### config.mk
export PLATFORM = ihp-sg13g2
export DESIGN_NAME = iir_out_buffer
export DESIGN_NICKNAME = d
export VERILOG_FILES = /design/src/rtl/iir_out_buffer.sv
export SDC_FILE = /design/constraint.sdc
export NUM_CORES = 1
export LEC_CHECK = 0
export ABC_AREA = 1
export BUFFER_PORTS_ARGS = -buffer_cell sg13g2_buf_4
export CAP_MARGIN = 40
export CORE_ASPECT_RATIO = 0.6
export CORE_MARGIN = 20
export CORE_UTILIZATION = 60
export CTS_BUF_LIST = sg13g2_buf_2
export DETAILED_ROUTE_END_ITERATION = 7
export GPL_ROUTABILITY_DRIVEN = 0
export PLACE_DENSITY_LB_ADDON = 0.05
export SLEW_MARGIN = 10
export SYNTH_ARGS = -nofsm -noshare
export SYNTH_HDL_FRONTEND = slang
export SYNTH_SLANG_ARGS = --single-unit
### constraint.sdc
create_clock -name clk -period 1.6 [get_ports clk]
set_clock_uncertainty 0.05 [all_clocks]
set_input_delay 0.32 -clock clk [delete_from_list [all_inputs] [get_ports clk]]
set_output_delay 0.32 -clock clk [all_outputs]
set_load 0.03 [all_outputs]
### src/rtl/iir_out_buffer.sv
`default_nettype none
// ============================================================================
//  Module      : iir_out_buffer
//  Description : Output stage for iir_filter. Captures the backpressure-free
//                dOut/vOut sample stream into a first-word-fall-through FIFO,
//                re-presents it as a valid/ready stream, flags dropped
//                samples (sticky overflow) and counts accepted samples.
//  Revision    : 1.0  initial release
// ============================================================================
module iir_out_buffer #(
  parameter int NB    = 12,
  parameter int DEPTH = 8,
  parameter int AW    = 3,
  parameter int CW    = 16
) (
  input  logic          clk,
  input  logic          rst,
  input  logic          vIn,
  input  logic [NB-1:0] dIn,
  output logic [NB-1:0] dOut,
  output logic          vOut,
  input  logic          ready,
  output logic [AW:0]   level,
  output logic          overflow,
  input  logic          clr_ovf,
  output logic [CW-1:0] smp_cnt
);

  localparam logic [AW:0] C_FULL_LVL = (AW+1)'(DEPTH);

  logic [NB-1:0] mem_q [DEPTH];
  logic [AW-1:0] wr_ptr_q, wr_ptr_d;
  logic [AW-1:0] rd_ptr_q, rd_ptr_d;
  logic [AW:0]   level_q,  level_d;
  logic          ovf_q,    ovf_d;
  logic [CW-1:0] cnt_q,    cnt_d;

  logic w_push;
  logic w_pop;
  logic w_drop;
  logic w_full;

  // Head valid and data come only from registered state, so there is no
  // combinational path from vIn/dIn/ready to the consumer-facing outputs.
  assign vOut     = (level_q != '0);
  assign dOut     = vOut ? mem_q[rd_ptr_q] : '0;
  assign level    = level_q;
  assign overflow = ovf_q;
  assign smp_cnt  = cnt_q;

  // Handshake decode and next-state computation for pointers, level, flags.
  always_comb begin
    w_full   = (level_q == C_FULL_LVL);
    w_pop    = vOut & ready;
    // A full FIFO still takes a sample when the head leaves in the same cycle.
    w_push   = vIn & (~w_full | w_pop);
    w_drop   = vIn & w_full & ~w_pop;

    wr_ptr_d = wr_ptr_q;
    rd_ptr_d = rd_ptr_q;
    level_d  = level_q;
    cnt_d    = cnt_q;
    ovf_d    = ovf_q;

    if (w_push) begin
      wr_ptr_d = wr_ptr_q + 1'b1;   // power-of-two depth: wraps naturally
      cnt_d    = cnt_q + 1'b1;
    end
    if (w_pop) begin
      rd_ptr_d = rd_ptr_q + 1'b1;
    end
    if (w_push && !w_pop) begin
      level_d = level_q + 1'b1;
    end else if (w_pop && !w_push) begin
      level_d = level_q - 1'b1;
    end

    // Clear first so that a drop in the same cycle wins.
    if (clr_ovf) begin
      ovf_d = 1'b0;
    end
    if (w_drop) begin
      ovf_d = 1'b1;
    end
  end

  // State registers with synchronous reset taking priority over all inputs.
  always_ff @(posedge clk) begin
    if (rst) begin
      wr_ptr_q <= '0;
      rd_ptr_q <= '0;
      level_q  <= '0;
      ovf_q    <= 1'b0;
      cnt_q    <= '0;
    end else begin
      wr_ptr_q <= wr_ptr_d;
      rd_ptr_q <= rd_ptr_d;
      level_q  <= level_d;
      ovf_q    <= ovf_d;
      cnt_q    <= cnt_d;
    end
  end

  // Sample storage; contents need no reset because level gates visibility.
  always_ff @(posedge clk) begin
    if (!rst && w_push) begin
      mem_q[wr_ptr_q] <= dIn;
    end
  end

endmodule
`default_nettype wire

==> results of run 1 <==
==> what timing repair did <==
action                                  in CTS  in global routing
endpoints found under the hold margin        0                  1
setup buffers                                1                 21
endpoints found under the setup margin      13                 56
pin swaps                                    8                 27
hold buffers                                 0                  1
gates resized for setup                     47                 37
==> cell usage after synthesis (2+ instances only) <==
cell      number
o21ai_1      152
dfrbpq_1     126
nand2_1      117
inv_1         65
a21oi_1       45
nor2_1        43
buf_1         31
nor3_1        18
nand2b_1      15
a22oi_1       12
mux2_1        12
nand3_1        6
nand4_1        6
buf_2          5
buf_4          4
nand2_2        4
and2_1         2
nor2_2         2
nor2b_1        2
nor3_2         2
==> worst min path at each step <==
stage	slack, ns	end
4_1_cts	0.03	overflow
6_report	0.06	overflow
2_1_floorplan	0.21	flop
3_3_place_gp	0.22	flop
5_1_grt	0.03	overflow
3_5_place_dp	0.23	mem_q[3][6]
==> critical path: cells and delay by family, from the launching register on <==
family	cells	cell delay, ns
DFF	1	0.24
and+or+nand+nor	1	0.05
AOI/OAI and AO/OA	3	0.37
buffers and inverters	3	0.35
==> sequential cells by signal, summed over array words and instances (netlist names), named ones only <==
register  cells
mem_q        96
wr_ptr_q      3
smp_cnt      16
level         4
rd_ptr_q      3
overflow      1
==> layer usage <==
metal	track usage	up-vias
Metal5	0	-
Metal1	-	2772
Metal3	0.158	165
Metal4	0.000757	0
Metal2	0.240	2426
==> power breakdown <==
part / switching (W) / internal (W) / total [W]
registers: 0.000270 / 0.00523 / 0.00550
clock network: 0.000803 / 0.000603 / 0.00141
logic: 0.00139 / 0.00106 / 0.00245
==> kinds of logic (layout without fill, tap and decap cells) <==
kind of cell | count (synthesis) | after routing
AND/OR/NAND/NOR | 219 | 219
AO/OA/AOI/OAI | 210 | 210
flip-flops | 126 | 126
buffers and inverters | 106 | 265
multiplexers | 12 | 12
other | 1 | 126
XOR/XNOR | 1 | 1
==> stage by stage <==
step                      power [W]  cells  instance area, um2  hold slack [ns]  utilization
after floorplan             0.00677    800               11700            0.207            -
after global placement      0.00749    886               12700            0.224        0.749
after detailed placement    0.00758    886               12700            0.232        0.749
after CTS                   0.00919    938               13400           0.0278        0.790
after global routing        0.00976    959               13800           0.0349        0.812
final                       0.00936    959               13800           0.0624        0.812
==> cell type report <==
type                            count  area [um2]  area share
Clock buffer                       49         445      0.0322
Sequential cell                   126        6190       0.449
Multi-Input combinational cell    442        4060       0.294
Clock inverter                      2        10.9    0.000789
Tie cell                          126         914      0.0663
Timing Repair Buffer              148        1810       0.131
Inverter                           66         374      0.0271
==> flow_summary.toml, run 1 <==
[synth]
synth_compound_area_frac = 0.179
xor_and_xnor_area_share_after_synthesis = 0.00135
postSynthRegisterBits = 126
synthCells = 675
yosysSeqAreaShare = 0.573
yosys_warnings = 1
synth_top_area_cell = "dfrbpq_1"
synth.mux.area_fraction = 0.0202
synth.area.top_cells = "dfrbpq_1 57%, o21ai_1 13%, nand2_1 7.9%, a21oi_1 3.8%, inv_1 3.3%"
synth_simple_gate_area_frac = 0.162
synth_ff_type = "dfrbpq_1"
syn-mean-instance-area_um2 = 16.0
synthDominantCellAreaShare = 0.573
synth_comb_area_leader = "compound AO/OA/AOI/OAI gates"
summed_instance_area_of_the_synthesized_netlist_mm2 = 0.0108
synthDistinctLibCells = 26

[min_path]
worst_hold_path_type = "in2reg"
min_path_cells = 3
hold_path_startpoint = "clr_ovf"

[drt]
total_length_of_routed_metal3_wires_um = 9760
route.detailed.wl_per_inst_um = 22.9
drt_iter0_markers = 281
vias_per_cell = 5.59
detail_route.drc_violations = 0
routed.top_layer = "Metal4"
vias = 5363
wirelength_metal2_um = 11500
ant_nets = 0
drt_wl_total_um = 21900
detail_route.first_pass.iterations = 4
routed_length_on_metal4_um = 674

[setup_path]
worst_r2r_startpoint = "smp_cnt[3]"
worstPathCellList = "buf_1 > buf_4 > nor2_1 > o21ai_1 > o21ai_1 > a21oi_2 > buf_8"
critical-path-max-stage-delay_ns = 0.24
critical_path.endpoint = "dOut[5]"
most_frequent_cell_on_the_critical_path = "o21ai_1"
rrSetupSlack_ns = 0.08
maximum_fanout_along_the_worst_path = 6
cpMaxStageDelayCell = "dfrbpq_2"
critPathArrivalTime_ns = 1.41
critPathCaptureType = "output port"
worstReg2RegEnd = "smp_cnt[15]"
worst-setup-path-type = "reg2out"
rr_worst_depth = 10
worst_setup_path_start_kind = "flop"
timing.critical_path.required_ns = 1.23

[timing]
rsz0062_at_grt = "yes"
post-route-min-period_ns = 1.78
timing.setup.tns_ns = -1.90
finish_stage_setup_viols = 12
report.final.slew_viol_count = 0
max_slew.worst_pin.slew_ns = 0.248
fanout_violations = 1
postLayoutSetupSlackWorst_ns = -0.178
achievable-frequency_mhz = 562
final-hold-violation-count = 0
min_period_over_period = 1.11
slew_headroom = 0.901

[cts]
cts_tree = "done"
tritoncts.num_buffers = 49
clk-insertion-delay-late_ns = 0.42
cell_at_the_root_of_the_clock_tree = "buf_2"
depth_of_the_cts_h_tree = 5
cts_buffer_depth = 3
clk_pin_slew_worst_paths_ns = 0.05
cts_sinks = 126

[status]
result_of_the_run = "complete, but fails checks"
failed_checks = "max-fanout violations, negative setup slack"

[floorplan]
tap-cell-count = 0
coreArea_mm2 = 0.0170
die_w_um = 213
die-area_mm2 = 0.0306
initial_core_util = 0.634
die_height_um = 144
io-pin-count = 51
std_cell_rows = 26

[global_route]
gr-total-overflow = 0
grt_use_total = 0.0968
grt_pass1_wl_um = 34300
first_global_vias = 5444
antenna_found_initial = 0
maximum_number_of_pins_on_one_net_before_global_route_repair = 17

[flow_run]
timing.max_cap.violations = 0

[cells_and_area]
most-common-layout-cells = "152 x o21ai_1, 126 x tiehi, 118 x dfrbpq_1"
antenna_cells = 0
drive_gt1_frac = 0.195
layout_commonest_cell = "o21ai_1"
synthToLayoutAreaGrowth_pct = 28.0
fin_nets = 976
fillerInstances = 690

[power_and_ir_drop]
max-vdd-ir-drop_v = 0.0101
power.density_mw_per_mm2 = 679
p_leak_nw = 286

[placed_design]
post-dp-hpwl_um = 16300
place.port_buffers = 50
pre_cts_ws_ns = 0.00820
Power figures use the tool's default switching activity.
==> run 2, diff against run 1 <==
==> constraint.sdc (replaced) <==
create_clock -name clk -period 1.6 [get_ports clk]
set_clock_uncertainty 0.05 [all_clocks]
set_input_delay 0.08 -clock clk [delete_from_list [all_inputs] [get_ports clk]]
set_output_delay 0.08 -clock clk [all_outputs]
set_load 0.03 [all_outputs]
==> flow_summary.toml, run 2 (synthesis results as in run 1) <==
[placed_design]
post-dp-hpwl_um = 15900
place.port_buffers = 50
place_area_mm2 = 0.0126

[cts]
cell_at_the_root_of_the_clock_tree = "buf_2"
clk_pin_slew_worst_paths_ns = 0.06
cts_tree = "done"
depth_of_the_cts_h_tree = 5
cts_buffer_depth = 3
cts_sinks = 126
clk-insertion-delay-late_ns = 0.42
tritoncts.num_buffers = 49

[cells_and_area]
postLayoutCellArea_mm2 = 0.0142
most-common-layout-cells = "152 x o21ai_1, 126 x tiehi, 115 x dfrbpq_1"
flip_flop_count_of_the_largest_register_all_copies_and_words_added = 96
fillerInstances = 632
fin_nets = 987
drive_gt1_frac = 0.201
largest_register = "mem_q"
antenna_cells = 0
synthToLayoutAreaGrowth_pct = 31.4
layout_commonest_cell = "o21ai_1"

[drt]
detail_route.first_pass.iterations = 4
route.detailed.wl_per_inst_um = 23.5
drt_iter0_markers = 336
vias_per_cell = 5.64
vias = 5468
drt_wl_total_um = 22800
ant_nets = 0
detail_route.drc_violations = 0

[timing]
postLayoutSetupSlackWorst_ns = -0.0155
slew_headroom = 0.905
post-route-min-period_ns = 1.62
max_slew.worst_pin.slew_ns = 0.238
min_period_over_period = 1.01
report.final.slew_viol_count = 0
achievable-frequency_mhz = 619
final-hold-violation-count = 0
fanout_violations = 1
finish_stage_setup_viols = 2
worst_hold_slack_across_all_endpoints_ns = 0.178
rsz0062_at_grt = "yes"

[power_and_ir_drop]
max-vdd-ir-drop_v = 0.0144
power_switching_w = 0.00249
p_leak_nw = 279
switching_share = 0.265
power.sequential.fraction = 0.588
cell_internal_pwr_w = 0.00691
power.combinational.fraction = 0.263
power.density_mw_per_mm2 = 664
clkPwrFrac = 0.149
total_power_w = 0.00939

[floorplan]
die-area_mm2 = 0.0306
initial_core_util = 0.634
io-pin-count = 51
die_w_um = 213
coreArea_mm2 = 0.0170
tap-cell-count = 0
std_cell_rows = 26
die_height_um = 144

[setup_path]
worst_setup_path_start_kind = "flop"
timing.critical_path.required_ns = 1.47
maximum_fanout_along_the_worst_path = 6
worst-setup-path-type = "reg2out"
critPathCaptureType = "output port"
critPathArrivalTime_ns = 1.49

[global_route]
antenna_found_initial = 0
first_global_vias = 5295
grt_use_total = 0.0938
grt_pass1_wl_um = 33500
maximum_number_of_pins_on_one_net_before_global_route_repair = 17
gr-total-overflow = 0

[min_path]
worst_hold_path_type = "in2reg"

[flow_run]
timing.max_cap.violations = 0

[status]
result_of_the_run = "complete, but fails checks"
failed_checks = "max-fanout violations, negative setup slack"
run 2: cell count changes in the layout (fill, tap and decap cells not counted), sizes merged:
| cell | delta |
|---|---|
| buf | -6 |
| dlygate4sd3 | +17 |
run 2: what timing repair did:
item,CTS,global route
hold buffers,18,0
setup buffers,3,21
endpoints found under the setup margin,13,85
hold endpoints to repair,115,0
resized for setup,20,80
pin swaps,5,31
run 2: layout make-up:
| type | instances | area [um2] | area share |
|---|---|---|---|
| Timing Repair Buffer | 159 | 2170 | 0.153 |
| Tie cell | 126 | 914 | 0.0646 |
| Clock buffer | 49 | 445 | 0.0314 |
| Multi-Input combinational cell | 442 | 4050 | 0.286 |
| Inverter | 66 | 374 | 0.0264 |
| Clock inverter | 2 | 10.9 | 0.000769 |
| Sequential cell | 126 | 6190 | 0.438 |
run 2: power groups by stage:
stage	logic [W]	clock network, W	registers [W]
2_1_floorplan	0.00127	0	0.00550
3_3_place_gp	0.00197	0	0.00553
3_5_place_dp	0.00203	0	0.00555
4_1_cts	0.00215	0.00139	0.00549
5_1_grt	0.00268	0.00154	0.00556
6_report	0.00247	0.00140	0.00552
run 2: critical path: stages, from the launching register on:
cell      delay, ns
dfrbpq_2       0.24
inv_4          0.06
buf_16         0.08
buf_2          0.09
a21oi_2        0.07
o21ai_1        0.08
o21ai_1        0.09
o21ai_1        0.12
a21oi_2        0.12
buf_8          0.11
run 2: final timing paths:
kind	slack [ns]	cells past startpoint	endpoint	from
max	-0.02	9	dOut[11]	flop
min	0.18	3	flop	rst
max reg2reg	0.01	9	smp_cnt[15]	smp_cnt[4]
min reg2reg	0.24	1	flop	rd_ptr_q[2]
run 2: layer usage:
metal	routed length [um]	share of wire	GRT usage
Metal5	2	0.000088	0
Metal4	799	0.035	0.00166
Metal3	10100	0.44	0.151
Metal2	11900	0.52	0.234
run 2: through the flow:
step	setup slack, ns	std cells	util	setup TNS [ns]
6_report	-0.0155	970	0.833	-0.0206
5_1_grt	-0.141	970	0.833	-1.05
4_1_cts	-0.00983	949	0.793	-0.0283
3_5_place_dp	0.0535	878	0.744	0
3_3_place_gp	0.0581	878	0.744	0
2_1_floorplan	0.137	800	-	0
==> run 3, diff against run 2 <==
--- a/config.mk
+++ b/config.mk
@@ -9,12 +9,13 @@
 export BUFFER_PORTS_ARGS = -buffer_cell sg13g2_buf_4
 export CAP_MARGIN = 40
 export CORE_ASPECT_RATIO = 0.6
-export CORE_MARGIN = 20
+export CORE_MARGIN = 22
 export CORE_UTILIZATION = 60
 export CTS_BUF_LIST = sg13g2_buf_2
 export DETAILED_ROUTE_END_ITERATION = 7
 export GPL_ROUTABILITY_DRIVEN = 0
-export PLACE_DENSITY_LB_ADDON = 0.05
+export GPL_TIMING_DRIVEN = 1
+export PLACE_DENSITY = 0.8
 export SLEW_MARGIN = 10
 export SYNTH_ARGS = -nofsm -noshare
 export SYNTH_HDL_FRONTEND = slang
==> flow_summary.toml, run 3 (synthesis results as in run 1) <==
[min_path]
hold_path_startpoint = "clr_ovf"
worst_hold_path_type = "in2reg"
min_path_cells = 4
hold_path_end = "overflow"

[floorplan]
io-pin-count = 51
tap-cell-count = 0
initial_core_util = 0.611
coreArea_mm2 = 0.0176
die_w_um = 217
die_height_um = 148
die-area_mm2 = 0.0321
std_cell_rows = 27

[setup_path]
worst-setup-path-type = "reg2out"
rrSetupSlack_ns = 0.04
rr_worst_depth = 10
critical-path-max-stage-delay_ns = 0.25
critPathArrivalTime_ns = 1.43
most_frequent_cell_on_the_critical_path = "o21ai_1"
worst_r2r_startpoint = "smp_cnt[0]"
worst_setup_path_start_kind = "flop"
timing.critical_path.required_ns = 1.47
maximum_fanout_along_the_worst_path = 7
worstPathCellList = "inv_4 > buf_16 > buf_8 > a21oi_1 > o21ai_1 > o21ai_1 > o21ai_1 > a21oi_1 > buf_4"
cpMaxStageDelayCell = "dfrbpq_2"
worstReg2RegEnd = "smp_cnt[15]"
critPathCaptureType = "output port"

[timing]
postLayoutSetupSlackWorst_ns = 0.0450
achievable-frequency_mhz = 643
post-route-min-period_ns = 1.56
max_slew.worst_pin.slew_ns = 0.247
final-hold-violation-count = 0
report.final.slew_viol_count = 0
rsz0062_at_grt = "yes"
fanout_violations = 1
finish_stage_setup_viols = 0
min_period_over_period = 0.972
slew_headroom = 0.901

[status]
result_of_the_run = "complete, but fails checks"
failed_checks = "max-fanout violations"

[global_route]
use_metal4 = 0.00481
antenna_found_initial = 0
gr-total-overflow = 0
gr-usage-metal3 = 0.146
top_usage_layer_grt = "Metal2"
first_global_vias = 5463
groute.layer.metal2.usage = 0.238
grt_pass1_wl_um = 35000
grt_use_total = 0.0941
maximum_number_of_pins_on_one_net_before_global_route_repair = 17

[cts]
cell_at_the_root_of_the_clock_tree = "buf_2"
cts_sinks = 126
cts_tree = "done"
clk_pin_slew_worst_paths_ns = 0.05
depth_of_the_cts_h_tree = 5
clk-insertion-delay-late_ns = 0.43
cts_buffer_depth = 3
tritoncts.num_buffers = 49

[cells_and_area]
synthToLayoutAreaGrowth_pct = 31.8
drive_gt1_frac = 0.192
postLayoutCellArea_mm2 = 0.0142
sequential_cell_area_mm2 = 0.00619
most-common-layout-cells = "152 x o21ai_1, 126 x tiehi, 118 x dfrbpq_1"
finish.utilization = 0.805
multiInputGateArea_mm2 = 0.00407
largest_register = "mem_q"
antenna_cells = 0
fillerInstances = 697
layout_commonest_cell = "o21ai_1"
flip_flop_count_of_the_largest_register_all_copies_and_words_added = 96
fin_nets = 1008

[drt]
drt_iter0_markers = 327
route.detailed.wl_per_inst_um = 23.7
vias_per_cell = 5.62
drt_wl_total_um = 23400
detail_route.drc_violations = 0
vias = 5572
detail_route.first_pass.iterations = 4
ant_nets = 0

[flow_run]
timing.max_cap.violations = 0

[power_and_ir_drop]
total_power_w = 0.00940
max-vdd-ir-drop_v = 0.00855
p_leak_nw = 315
power.density_mw_per_mm2 = 662

[placed_design]
place_area_mm2 = 0.0126
post-dp-hpwl_um = 17000
place.port_buffers = 50
pre_cts_ws_ns = -0.0296
==> run 3: routing by layer <==
metal / routed length [um] / vias up
Metal5: 0 / -
Metal2: 12400 / 2545
Metal3: 9930 / 189
Metal4: 1090 / 0
Metal1: - / 2838
==> run 3: power breakdown <==
group,switching (W),internal (W),total (W)
Sequential,0.000271,0.00523,0.00551
Combinational,0.00143,0.00106,0.00249
Clock,0.000805,0.000603,0.00141
Total,0.00250,0.00690,0.00940
==> run 3: timing repair <==
action / in CTS / in global routing
cloned: 0 / 0
pin swaps: 2 / 32
endpoints found under the setup margin: 23 / 67
hold endpoints to repair: 108 / 1
hold buffers: 17 / 1
gates resized for setup: 22 / 78
setup buffers: 1 / 44
==> run 3: final cells by class <==
type / instances / share of cell area
inverter: 66 / 0.0264
clock inverter: 2 / 0.000766
tie: 126 / 0.0644
timing repair buffer: 180 / 0.155
clock buffer: 49 / 0.0313
sequential: 126 / 0.436
multi-input combinational: 442 / 0.286
==> run 3: critical path: cells and delay by family (launching register included) <==
| kind | cells | cell delay (ns) |
|---|---|---|
| AOI/OAI and AO/OA | 5 | 0.41 |
| buffers and inverters | 4 | 0.37 |
| DFF | 1 | 0.25 |
==> run 3: worst max path at each step <==
stage	startpoint	end	slack, ns	depth (start not counted)
global placement	smp_cnt[3]	smp_cnt[15]	0.12	9
floorplan	smp_cnt[3]	smp_cnt[15]	0.14	9
detailed placement	level[2]	mem_q[2][0]	-0.03	12
CTS	flop	dOut[9]	-0.02	9
finish	flop	dOut[3]	0.04	9
global route	flop	dOut[3]	-0.08	9
==> run 3: metrics by stage <==
| step | setup TNS, ns | hold WS, ns | cells |
|---|---|---|---|
| 4_1_cts | -0.0218 | 0.214 | 947 |
| 6_report | 0 | 0.242 | 991 |
| 2_1_floorplan | 0 | 0.140 | 800 |
| 3_5_place_dp | -0.0662 | 0.230 | 879 |
| 5_1_grt | -0.789 | 0.205 | 991 |
| 3_3_place_gp | 0 | 0.222 | 879 |
